**src/rtl/store_write_buffer_pkg.sv**
```systemverilog
// Shared types and sizes for the posted-store buffer.
// Entries hold a word address and the store data.
package store_write_buffer_pkg;

  localparam int SB_DEPTH = 4;
  localparam int SB_AW    = 32;
  localparam int SB_DW    = 32;

  typedef struct packed {
    logic [SB_AW-3:0] wadr;
    logic [SB_DW-1:0] data;
  } sb_entry_t;

endpackage

```
**src/rtl/store_write_buffer_fwd_match.sv**
```systemverilog
// Load-forwarding lookup: compares a word address against the live
// entries and picks the youngest match.
module sb_fwd_match #(
  parameter int DEPTH = 4,
  parameter int AW    = 32,
  localparam int PW   = $clog2(DEPTH)
) (
  input  logic [AW-3:0] key,
  input  logic [AW-3:0] wadr [DEPTH],
  input  logic [PW-1:0] head,
  input  logic [PW:0]   count,
  output logic          hit,
  output logic [PW-1:0] idx
);

  logic [PW-1:0] p;

  // Walk oldest to youngest so the last match wins.
  always_comb begin
    hit = 1'b0;
    idx = head;
    p   = head;
    for (int k = 0; k < DEPTH; k++) begin
      p = head + PW'(k);
      if ((PW+1)'(k) < count && wadr[p] == key) begin
        hit = 1'b1;
        idx = p;
      end
    end
  end

endmodule

```
**src/rtl/store_write_buffer.sv**
```systemverilog
// Posted-store FIFO between the core data port and data memory,
// with youngest-first forwarding to loads.
module store_write_buffer
  import store_write_buffer_pkg::*;
#(
  parameter int DEPTH = SB_DEPTH,
  parameter int AW    = SB_AW,
  parameter int DW    = SB_DW,
  localparam int PW   = $clog2(DEPTH)
) (
  input  logic          clk,
  input  logic          reset,
  input  logic          memwrite,
  input  logic          memread,
  input  logic [AW-1:0] dataadr,
  input  logic [DW-1:0] writedata,
  output logic [DW-1:0] readdata,
  output logic          stall,
  output logic          mem_we,
  output logic [AW-1:0] mem_adr,
  output logic [DW-1:0] mem_wd,
  input  logic          mem_ready,
  input  logic [DW-1:0] mem_rdata,
  output logic          empty
);

  sb_entry_t     fifo_q [DEPTH];
  logic [PW-1:0] head_q, tail_q;
  logic [PW:0]   count_q;

  logic [AW-3:0] wadr [DEPTH];
  logic          hit;
  logic [PW-1:0] hit_idx;
  logic          full, nonempty;
  logic          ld_miss, enq, deq;

  always_comb begin
    for (int i = 0; i < DEPTH; i++)
      wadr[i] = fifo_q[i].wadr;
  end

  sb_fwd_match #(.DEPTH(DEPTH), .AW(AW)) u_match (
    .key   (dataadr[AW-1:2]),
    .wadr  (wadr),
    .head  (head_q),
    .count (count_q),
    .hit   (hit),
    .idx   (hit_idx)
  );

  assign full     = (count_q == (PW+1)'(DEPTH));
  assign nonempty = (count_q != '0);

  // A load miss needs the memory port, so it pre-empts the drain.
  assign ld_miss = memread & nonempty & ~hit;

  always_comb begin
    empty    = ~nonempty | ~reset;
    stall    = reset & ((memwrite & full) | ld_miss);
    mem_we   = reset & nonempty & ~ld_miss;
    mem_adr  = mem_we ? {fifo_q[head_q].wadr, 2'b00} : dataadr;
    mem_wd   = fifo_q[head_q].data;
    readdata = '0;
    if (reset && memread)
      readdata = hit ? fifo_q[hit_idx].data : mem_rdata;
  end

  assign enq = memwrite & ~full & ~stall;
  assign deq = mem_we & mem_ready;

  always_ff @(posedge clk) begin
    if (!reset) begin
      head_q  <= '0;
      tail_q  <= '0;
      count_q <= '0;
    end else begin
      if (enq) tail_q <= tail_q + 1'b1;
      if (deq) head_q <= head_q + 1'b1;
      if (enq && !deq)      count_q <= count_q + 1'b1;
      else if (deq && !enq) count_q <= count_q - 1'b1;
    end
  end

  always_ff @(posedge clk) begin
    if (reset && enq)
      fifo_q[tail_q] <= '{wadr: dataadr[AW-1:2], data: writedata};
  end

endmodule

```
**config.mk**
```make
export PLATFORM = ihp-sg13g2
export DESIGN_NAME = store_write_buffer
export DESIGN_NICKNAME = d
export VERILOG_FILES = /design/src/rtl/store_write_buffer_pkg.sv /design/src/rtl/store_write_buffer_fwd_match.sv /design/src/rtl/store_write_buffer.sv
export SDC_FILE = /design/constraint.sdc
export NUM_CORES = 1
export LEC_CHECK = 0
export BUFFER_PORTS_ARGS = -buffer_cell sg13g2_buf_2
export CORE_MARGIN = 20
export CORE_UTILIZATION = 28
export CTS_BUF_LIST = sg13g2_buf_4 sg13g2_buf_8
export DETAILED_ROUTE_END_ITERATION = 7
export SETUP_SLACK_MARGIN = 0.02
export SLEW_MARGIN = 10
export SYNTH_ARGS = -nofsm -noshare
export SYNTH_HDL_FRONTEND = slang
export SYNTH_HIERARCHICAL = 1
export SYNTH_SLANG_ARGS = --single-unit
```
**constraint.sdc**
```tcl
create_clock -name clk -period 2.3 [get_ports clk]
set_clock_uncertainty 0.05 [all_clocks]
set_input_delay 0.23 -clock clk [delete_from_list [all_inputs] [get_ports clk]]
set_output_delay 0.23 -clock clk [all_outputs]
set_load 0.005 [all_outputs]
```
# Word-level counts from Yosys, hierarchy flattened
# Memories as Yosys holds them, arrays and structs flattened. A register that Yosys moved wholly into a read port is not among the register bits.
# Cells that the tools add are included.
# totals
reg_bits,7
latch_bits,0
mem_bits_rw,248
romBits,0
in_bits,101
output_inout_bits,99
word_cells,84
memories,1
# memory_table
name,depth,word_bits,rd,rd_ports_with_merged_regs,wr,line_no,text
fifo_q,4,62,6,1,1,store_write_buffer.sv:27,sb_entry_t fifo_q [DEPTH];
# classes
addsub,6
mul,0
div,0
n_lt_le_gt_ge,8
eq_ne,5
n_shift,0
muxes,28
bitwise_logic,21
n_reduce_logical,12
# ops
cell,n
binary-select mux 30 bit (select 2 bit),4
two-way mux 30 bit,8
equality test 30 bit,4
two-way mux 32 bit,3
greater-or-equal comparator 3 bit (second input constant),4
NOT 2 -> 3 bit,4
two-way mux 2 bit,5
AND 1 bit,9
logical AND 1 bit,8
< comparator 1 x 3 -> 1 bit (first input constant),2
< comparator 2 x 3 -> 1 bit (first input constant),2
two-way mux 1 bit,6
two-way mux 3 bit,2
NOT 1 bit,6
adder 2 x 1 -> 2 bit (second input constant),2
adder 2 bit (second input constant),2
adder 3 x 1 -> 3 bit (second input constant),1
equality test 3 bit (second input constant),1
nonzero test 3 bit,1
subtractor 3 x 1 -> 3 bit (second input constant),1
logical NOT 1 bit,2
bitwise OR 1 bit,2
nonzero test 2 bit,1

# Longest topological paths before layout
# Gate-level depths: netlist (run 1).
# logic_depth
ltp_word,20
mapped_depth,18
ltp_nobuf,12

# Hierarchy
# Netlist (run 1), hierarchy kept.
# modules_own_cells
mod,instances,cells_per_inst,area_per_inst_um2
store_write_buffer,1,857,24320.2
sb_fwd_match,1,581,8902.7

# Least setup slack after synthesis (run 1)
# No wires, ideal clock.
# synth_path
path_type,register to output
startpoint,register head_q[0]
endpoint,output readdata[10]
arrival_time_ns,2.197
slack_ns,-0.177
path_stages_with_launch,17
path_buffers,5
cell_sequence,dfrbpq_1 buf_16 buf_16 buf_16 mux2_1 a21o_1 a221oi_1 a22oi_1 nor4_1 nand3_1 o21ai_1 xnor2_1 buf_2 buf_2 mux4_1 a21oi_1 nor2_1
# synth_via
elab_chain_cells,13
word_cells_on_any_way,37
cone_classes,3 x add/sub; 4 x eq/ne; 21 x mux; 4 x bitwise; 4 x reduce/logical; 1 x memory
# synth_rtl
element,line_no,text
start: declaration,store_write_buffer.sv:28,"logic [PW-1:0] head_q, tail_q;"
start signal: assignment,store_write_buffer.sv:78,if (deq) head_q <= head_q + 1'b1;
adder 2 x 1 -> 2 bit,store_write_buffer_fwd_match.sv:24,p = head + PW'(k);
NOT 2 -> 3 bit (implied by the code),store_write_buffer_fwd_match.sv:25,if ((PW+1)'(k) < count && wadr[p] == key) begin
binary-select mux 30 bit (select 2 bit),store_write_buffer_fwd_match.sv:25,
two-way mux 30 bit (implied by the code) (2 in a row),store_write_buffer_fwd_match.sv:25,
equality test 30 bit,store_write_buffer_fwd_match.sv:25,
logical AND 1 bit,store_write_buffer_fwd_match.sv:25,
two-way mux 2 bit (2 in a row),store_write_buffer_fwd_match.sv:25,
two-way mux 2 bit *,store_write_buffer_fwd_match.sv:25,
via hit_idx[0],store_write_buffer.sv:33,logic [PW-1:0] hit_idx;
memory (4 x 62 bit) *,n/a,
two-way mux 32 bit *,store_write_buffer.sv:65,readdata = hit ? fifo_q[hit_idx].data : mem_rdata;
two-way mux 32 bit *,store_write_buffer.sv:64,if (reset && memread)
end: declaration,store_write_buffer.sv:17,"output logic [DW-1:0] readdata,"
# The timed path passes the listed nets; every way through them passes the cells marked *. The select of a mux whose other input is x is not followed.

# Final worst setup path (run 1)
# layout_path
startpoint,register head_q[1]
endpoint,output readdata[0]
# Same word-level chain as after synthesis.

==> flow_summary.toml, run 1 <==
[floorplanning]
num_rows = 90
tapCellCount = 0
die_area_sq_um = 147800
ios = 200
die_w_um = 384.5
start_util = 0.2838
die_height_um = 384.5
core_area_sq_um = 117100

[setup_path]
cp.required_ns = 2.02
path_buf_inv = 7
rr_endpoint = "fifo_q[2][26]$_DFFE_PP_"
crit_cells = 17
crit_fanout = 8
reg2reg_setup_slack_ns = -0.66
cp_common_cell = "buf_2"
worstPathCellList = "buf_8 > buf_2 > buf_1 > mux2_1 > xnor2_1 > buf_2 > o21ai_1 > nor4_2 > nand3_1 > o21ai_1 > xnor2_1 > buf_8 > buf_1 > mux4_1 > a21oi_2 > nor2_1 > buf_2"
rr_worst_depth = 20
critPathCaptureType = "primary output"
crit_end = "readdata[0]"
slowest_delay_ns = 0.30
critPathLaunchType = "flip-flop"
worstSetupPathType = "reg -> out"
path_delay_family = "buffers and inverters"
regToRegStartpoint = "head_q[1]$_SDFFE_PN0P_"
slowest_stage = "mux4_1"
worstPathArrival_ns = 2.89
startpoint = "head_q[1]$_SDFFE_PN0P_"

[yosys]
synth_area_leaders = "dfrbpq_1 38%, mux2_1 22%, mux4_1 16%"
synth-seq-area-share = 0.3790
synth_commonest_cells = "398 x mux2_1, 257 x dfrbpq_1, 141 x mux4_1"
synth_cell_types = 39
synth_seq_cells = 257
yosysTopAreaCellShare = 0.3790
syn_area_per_cell_sq_um = 23.10
syn_area_sq_um = 33220
netlist_instances = 1438
synth_top_flop_cell = "dfrbpq_1"
yosys_warnings = 4
synth_top_area_cell = "dfrbpq_1"
synth.most_common_cell = "mux2_1"

[clock_network]
clockBufferDepth = 3
cts_root_buffer = "buf_8"
clock_sinks = 257
h-tree-depth = 3
clkLatencyLatePin_ns = 0.32
numCtsBuffers = 43
clk_pin_slew_worst_paths_ns = 0.04
cts_tree = "built"

[timing]
relSlewSlack = 0.8373
hold_viol = 0
period_share = 1.379
slew_viol_final = 0
rsz0062_at_grt = "yes"
fin_crit_ns = 3.172
max_clock_freq_mhz = 315.3
finalSetupViolations = 323
setup_slack_ns = -0.8718
drv_fanout = 0
tightest_slew_ns = 0.4079

[routing]
wl_metal4_mm = 2.899
routed_via_density = 6.062
metal3WireLength_mm = 38.59
drtIter0Drc = 860
dr.pass1.iters = 5
metal2Wirelength_mm = 44.14
antenna_left = 0
route.vias.total = 14798
drc = 0
routed_wl_mm = 85.73
wire_per_inst_um = 35.12

[global_routing]
use_metal2 = 0.1767
grtUsagemetal4 = 0.002069
grt_max_degree = 9
grt.total_usage = 0.07385
antenna_found_initial = 0
top_usage_layer = "Metal2"
grt_pass1_wl_mm = 124.4
overflow = 0
metal3_usage = 0.1220
grt_pass1_vias = 15652

[placed_design]
dp_cells = 2328
dpl.hpwl_mm = 69.26
gp_congestion = 0.5883
placed_area_sq_um = 40230
numPortBuffers = 199

[finish]
diodes = 0
syn_to_final_growth_pct = 30.18
drive_above_1_share = 0.2237
nets = 2532
fin_area_sq_um = 43250
final_cell_count_no_fill = 2441
num-fill-cells = 7208

[job]
drv_cap = 0

[outcome]
violations = "setup timing"
outcome = "finished, violations left"

[hold_path]
hp-class = "in -> reg"
hold_depth = 2
hp-start = "writedata[17]"

[pwr]
peakVddDrop_mv = 7.365
leakage_nw = 4940
power.density_nw_per_um2 = 386.1
[how the worst min path moves through the flow]
stage | to
after floorplan | fifo_q[1][10]$_DFFE_PP_
final | fifo_q[1][17]$_DFFE_PP_
after CTS | fifo_q[0][28]$_DFFE_PP_
after detailed placement | fifo_q[0][17]$_DFFE_PP_
after global placement | fifo_q[0][2]$_DFFE_PP_
after global routing | fifo_q[2][22]$_DFFE_PP_
[worst reg2reg max path, stage by stage (launching register included)]
cell,delay (ns)
dfrbpq_2,0.22
buf_16,0.10
inv_2,0.07
buf_8,0.10
buf_1,0.15
mux2_1,0.20
xnor2_1,0.12
nand4_1,0.19
buf_1,0.12
nor4_2,0.15
nand3_1,0.13
nand4_1,0.15
buf_8,0.11
buf_1,0.07
nor2b_2,0.04
mux2_2,0.18
nor4_2,0.16
buf_2,0.16
buf_8,0.10
buf_16,0.08
mux2_1,0.17
[registers in the layout, summed over array words and instances, names as in the netlist, named ones only]
name     count
tail_q       2
count_q      3
fifo_q     248
head_q       2
[per-layer routing]
metal,part of all wire,vias to the layer above
Metal5,0.0011,-
Metal2,0.51,6856
Metal1,-,7525
Metal4,0.034,8
Metal3,0.45,409
[area by class of cell]
type                            count  area, sq um  area share
Multi-Input combinational cell   1028        18230      0.4215
Clock inverter                      5        39.92   0.0009229
Clock buffer                       50         1179     0.02727
Inverter                           39        215.9    0.004992
Sequential cell                   257        12590      0.2912
Tie cell                          257         1865     0.04313
Timing Repair Buffer              805         9125      0.2110
[power by group]
group | internal (mW) | total (mW) | switching [mW]
clock | 1.61 | 2.90 | 1.28
combinational | 2.95 | 5.15 | 2.20
sequential | 7.90 | 8.65 | 0.751
[cell usage in the layout, fill, tap and decap left out, drive strengths merged, types with 11 or more instances in the layout]
cell type  synthesis  layout
inv               39      44
nand3             19      19
a221oi            11      11
xnor2             97      97
a21oi             53      53
buf              113     847
or2               14      14
mux4             141     141
a22oi             16      16
tiehi              1     257
nor2b             35      35
mux2             403     403
o21ai             21      21
nand2             17      17
nand4             32      32
and2              18      18
nor4              24      24
nor3              13      13
dfrbpq           257     257
nor2              74      74
[cell families (layout without fill, tap and decap cells)]
family	Yosys count	count (layout)	synth area share
XOR/XNOR	100	100	0.04369
AO/OA/AOI/OAI	107	107	0.03253
flip-flops	257	257	0.3790
AND/OR/NAND/NOR	277	277	0.08110
multiplexers	544	544	0.3821
other	1	257	0.0002185
buffers and inverters	152	899	0.08143
[stage by stage]
stage | power [mW] | setup slack [ns] | util | hold slack (ns) | setup TNS [ns]
finish | 16.70 | -0.8718 | 0.3694 | 0.07281 | -204.96
global route | 17.41 | -1.146 | 0.3694 | 0.002085 | -268.07
CTS | 16.62 | -0.9563 | 0.3634 | 0.007566 | -210.50
detailed placement | 13.59 | -0.6700 | 0.3436 | 0.2728 | -178.22
global placement | 13.43 | -0.6841 | 0.3436 | 0.2682 | -176.25
floorplan | 11.52 | 0.02076 | - | 0.2583 | 0
[timing repair]
item,in CTS,in global routing
hold buffers,0,8
endpoints found under the hold margin,0,19
endpoints found under the setup margin,323,323
pin swaps,34,33
setup buffers,29,21
gates resized for setup,75,64
Note: power is estimated with default switching activity, not from simulation.
==> run 2: changes to the inputs <==
--- a/config.mk
+++ b/config.mk
@@ -10,7 +10,6 @@
 export CORE_UTILIZATION = 28
 export CTS_BUF_LIST = sg13g2_buf_4 sg13g2_buf_8
 export DETAILED_ROUTE_END_ITERATION = 7
-export SETUP_SLACK_MARGIN = 0.02
 export SLEW_MARGIN = 10
 export SYNTH_ARGS = -nofsm -noshare
 export SYNTH_HDL_FRONTEND = slang
==> run 2 against run 1 <==
Against the previous run:
- highest routed layer unchanged
- critical endpoint is now readdata[18]
- first-iteration DRC count fell by 16%
- the run still ends with setup timing unresolved
- clock power about the same
- worst setup slack worse by 0.056 ns
==> flow_summary.toml, run 2 (synthesis results as in run 1) <==
[outcome]
outcome = "finished, violations left"
violations = "setup timing"

[timing]
rsz0062_at_grt = "yes"
period_share = 1.403
max_clock_freq_mhz = 309.8
drv_fanout = 0
whs_ns = 0.07934
relSlewSlack = 0.8596
tightest_slew_ns = 0.3521
hold_viol = 0
fin_crit_ns = 3.228
setup_slack_ns = -0.9279
finalSetupViolations = 323
slew_viol_final = 0

[routing]
routed_via_density = 6.075
metal3WireLength_mm = 38.96
dr.pass1.iters = 4
route.vias.total = 14994
wl_metal4_mm = 3.362
routed_wl_mm = 87.06
drc = 0
drtIter0Drc = 720
antenna_left = 0
wire_per_inst_um = 35.28
metal2Wirelength_mm = 44.67

[finish]
multiInputGateArea_sq_um = 18240
diodes = 0
mostFrequentLayoutCell = "buf_1"
nets = 2560
num-fill-cells = 7097
syn_to_final_growth_pct = 34.10
top_regs = "fifo_q (248), count_q (3)"
top_register = "fifo_q"
drive_above_1_share = 0.2326
largest_register_ffs = 248
regArea_sq_um = 12590
final_cell_mix = "398 x buf_1, 390 x mux2_1, 289 x buf_2"

[pwr]
power_mw = 16.82
power.density_nw_per_um2 = 377.6
peakVddDrop_mv = 6.865
leakage_nw = 4904

[global_routing]
grt_pass1_vias = 15858
grt.total_usage = 0.07456
grt_pass1_wl_mm = 126.1
antenna_found_initial = 0
overflow = 0
grt_max_degree = 9

[placed_design]
dpl.hpwl_mm = 70.02
gp_congestion = 0.5887
place_ws_ns = -0.7046
numPortBuffers = 199

[setup_path]
cp.required_ns = 2.02
critPathLaunchType = "flip-flop"
worstPathArrival_ns = 2.95
crit_fanout = 6
worstSetupPathType = "reg -> out"
critPathCaptureType = "primary output"

[floorplanning]
ios = 200
die_height_um = 384.5
start_util = 0.2838
core_area_sq_um = 117100
die_w_um = 384.5
num_rows = 90
die_area_sq_um = 147800
tapCellCount = 0

[hold_path]
hp-class = "in -> reg"

[clock_network]
cts_tree = "built"
h-tree-depth = 3
cts_root_buffer = "buf_8"
clk_pin_slew_worst_paths_ns = 0.04
clock_sinks = 257
clkLatencyLatePin_ns = 0.32
numCtsBuffers = 42
clockBufferDepth = 3

[job]
drv_cap = 0
## run 2: cell types whose count changed in the layout (fill, tap and decap cells not counted), moves of 4 or more
cell / previous run / this run
buf_1: 389 / 398
buf_16: 43 / 72
buf_2: 293 / 289
buf_8: 107 / 113
dlygate4sd3_1: 8 / 0
mux2_1: 386 / 390
mux2_2: 17 / 13
nor2_1: 62 / 58
nor2_2: 12 / 16
## run 2: metrics by stage
stage	TNS, ns	utilization	instances	area [sq um]
floorplan	-0.06015	-	1694	35320
global placement	-155.38	0.3436	2338	40230
detailed placement	-170.48	0.3436	2338	40230
CTS	-194.56	0.3746	2449	43860
global route	-245.69	0.3805	2468	44550
finish	-207.61	0.3805	2468	44550
## run 2: worst max-delay path, stage by stage, from the launching register on
cell      delay, ns
dfrbpq_2       0.22
buf_8          0.10
buf_2          0.08
mux4_1         0.22
xnor2_1        0.10
buf_2          0.14
nand4_1        0.19
or4_1          0.26
nor4_2         0.12
buf_2          0.12
a22oi_1        0.11
a221oi_1       0.18
or3_1          0.16
buf_8          0.12
buf_16         0.09
buf_8          0.07
mux4_1         0.15
a21oi_2        0.08
nor2_2         0.03
buf_2          0.09
## run 2: where the power goes
group          internal (mW)  total (mW)  switching (mW)
Sequential              7.90        8.60           0.705
Combinational           3.06        5.35            2.29
Clock                   1.60        2.87            1.26
## run 2: timing repair
| item | in CTS | in global routing |
|---|---|---|
| pin swaps | 60 | 43 |
| hold buffers | 0 | 0 |
| gates resized for setup | 179 | 76 |
| cloned | 0 | 0 |
| setup buffers | 59 | 39 |
| endpoints found under the setup margin | 323 | 323 |
## run 2: metal layers
| layer | up-vias | share of wire | global-route usage |
|---|---|---|---|
| Metal5 | - | 0.00082 | 0 |
| Metal4 | 7 | 0.039 | 0.004194 |
| Metal3 | 403 | 0.45 | 0.1218 |
| Metal2 | 6995 | 0.51 | 0.1781 |
| Metal1 | 7589 | - | - |
## run 2: final timing paths
path | slack, ns | startpoint | to | depth (start not counted)
worst max-delay path | -0.93 | head_q[0]$_SDFFE_PN0P_ | readdata[18] | 19
worst max register to register | -0.64 | head_q[0]$_SDFFE_PN0P_ | fifo_q[3][8]$_DFFE_PP_ | 20
worst min-delay path | 0.08 | writedata[28] | fifo_q[1][28]$_DFFE_PP_ | 2
worst min register to register | 0.28 | fifo_q[3][5]$_DFFE_PP_ | fifo_q[3][5]$_DFFE_PP_ | 1
## run 2: cell type report
class / instances / area share
clock buffers: 50 / 0.02647
clock inverters: 3 / 0.0004072
inverters: 39 / 0.004968
multi-input cells: 1028 / 0.4094
flip-flops and latches: 257 / 0.2827
tie cells: 257 / 0.04187
repair buffers: 834 / 0.2342
==> run 3: changes to the inputs <==
==> constraint.sdc (replaced) <==
create_clock -name clk -period 2.3 [get_ports clk]
set_clock_uncertainty 0.05 [all_clocks]
set_input_delay 0.46 -clock clk [delete_from_list [all_inputs] [get_ports clk]]
set_output_delay 0.46 -clock clk [all_outputs]
set_load 0.01 [all_outputs]
==> run 3 against run 2 <==
Against the previous run:
- the run still ends with setup timing unresolved
- worst hold slack improved by 0.20 ns
- highest routed layer unchanged
- critical path depth down 2
- clock power rose by 3%
- largest power group unchanged
- maximum frequency is 7.8% lower
- flip-flop and latch count unchanged
- cell count shrank 2.1%
- sequential share of layout area is 1.4 points higher
- critical endpoint is now readdata[29]
- worst setup slack got worse by 0.27 ns
- clock-buffer cell count grew 2
- final area decreased by 4.8%
- largest cell class unchanged
- die area stayed put
==> flow_summary.toml, run 3 (synthesis results as in run 1) <==
[routing]
dr.pass1.iters = 7
route.vias.total = 14634
drc = 0
antenna_left = 0
wire_per_inst_um = 34.99
routed_wl_mm = 84.53
drtIter0Drc = 774
routed_via_density = 6.057

[finish]
multiInputGateArea_sq_um = 18300
mostFrequentLayoutCell = "mux2_1"
fin_area_sq_um = 42400
regArea_sq_um = 12590
diodes = 0
nets = 2505
num-fill-cells = 7318
top_register = "fifo_q"
drive_above_1_share = 0.2297
final_cell_mix = "391 x mux2_1, 381 x buf_1, 284 x buf_2"
largest_register_ffs = 248
top_regs = "fifo_q (248), count_q (3)"
syn_to_final_growth_pct = 27.61

[floorplanning]
num_rows = 90
die_area_sq_um = 147800
die_w_um = 384.5
start_util = 0.2838
tapCellCount = 0
ios = 200
die_height_um = 384.5
core_area_sq_um = 117100

[timing]
max_clock_freq_mhz = 285.6
hold_viol = 0
slew_viol_final = 0
tightest_slew_ns = 0.3099
whs_ns = 0.2791
drv_fanout = 0
finalSetupViolations = 323
relSlewSlack = 0.8764
setup_slack_ns = -1.201
fin_crit_ns = 3.501
period_share = 1.522
rsz0062_at_grt = "yes"

[setup_path]
worstSetupPathType = "reg -> out"
critPathLaunchType = "flip-flop"
worstPathArrival_ns = 2.99
rr_endpoint = "fifo_q[0][51]$_DFFE_PP_"
rr_worst_depth = 21
startpoint = "head_q[0]$_SDFFE_PN0P_"
critPathCaptureType = "primary output"
crit_fanout = 8
regToRegStartpoint = "head_q[0]$_SDFFE_PN0P_"
reg2reg_setup_slack_ns = -0.61
cp.required_ns = 1.79

[clock_network]
clock_sinks = 257
h-tree-depth = 3
cts_tree = "built"
cts_root_buffer = "buf_8"
clockBufferDepth = 3
numCtsBuffers = 44
cts_hold_buf = 0
clk_pin_slew_worst_paths_ns = 0.04
clkLatencyLatePin_ns = 0.32

[pwr]
leakage_nw = 4957
peakVddDrop_mv = 6.852
power.density_nw_per_um2 = 396.5

[placed_design]
place_ws_ns = -0.8909
dpl.hpwl_mm = 69.05
numPortBuffers = 199
gp_congestion = 0.5962
placed_area_sq_um = 40090

[global_routing]
grt_pass1_vias = 15593
grt_pass1_wl_mm = 123.2
grt.total_usage = 0.07275
grt_max_degree = 9
overflow = 0
antenna_found_initial = 0

[hold_path]
hold_depth = 1
hp-start = "fifo_q[3][12]$_DFFE_PP_"
worstHoldEndpoint = "fifo_q[3][12]$_DFFE_PP_"
hp-class = "reg -> reg"

[outcome]
outcome = "finished, violations left"
violations = "setup timing"

[job]
drv_cap = 0
[run 3: cell type report]
class | count | area share
multi-input combinational | 1028 | 0.4317
sequential | 257 | 0.2971
inverter | 39 | 0.005221
clock buffer | 52 | 0.02893
tie | 257 | 0.04400
clock inverter | 6 | 0.001070
timing repair buffer | 777 | 0.1921
[run 3: what timing repair did]
item | in CTS | in global routing
setup buffers | 19 | 24
endpoints found under the setup margin | 323 | 323
resized for setup | 71 | 32
pin swaps | 60 | 37
[run 3: worst max-delay path, cell delays in order (launching register included)]
cell and delay [ns]:
dfrbpq_2 0.24, buf_16 0.11, buf_16 0.08, buf_16 0.06, mux2_2 0.20, a22oi_1 0.11
and3_1 0.17, a22oi_1 0.16, nor4_2 0.21, nand3_1 0.12, o21ai_1 0.13, xnor2_1 0.29
buf_8 0.20, buf_16 0.11, mux4_1 0.25, a21oi_2 0.08, nor2_1 0.04, buf_2 0.10
[run 3: report_power, final]
group	internal [mW]	switching [mW]
clock	1.68	1.28
combinational	2.89	2.27
sequential	7.90	0.787
[run 3: worst max-delay path by stage]
stage / end / slack [ns] / cells past startpoint
after floorplan: readdata[11] / -0.21 / 16
after global placement: fifo_q[0][47]$_DFFE_PP_ / -0.90 / 17
after detailed placement: readdata[3] / -0.89 / 16
after CTS: readdata[3] / -1.18 / 17
after global routing: readdata[2] / -1.38 / 17
final: readdata[29] / -1.20 / 17
[run 3: layer usage]
layer,routed length [um],track usage,vias up
Metal1,-,-,7494
Metal2,42720,0.1701,6775
Metal3,39220,0.1238,363
Metal4,2578,0.001530,2
Metal5,2,0,-
[run 3: through the flow]
step             util  TNS, ns  total power, mW  instances
2_1_floorplan       -   -7.262            11.60       1694
3_3_place_gp   0.3424  -252.45            13.51       2315
3_5_place_dp   0.3424  -253.53            13.68       2315
4_1_cts        0.3590  -225.16            16.76       2392
5_1_grt        0.3621  -268.18            17.52       2416
6_report       0.3621  -216.41            16.81       2416
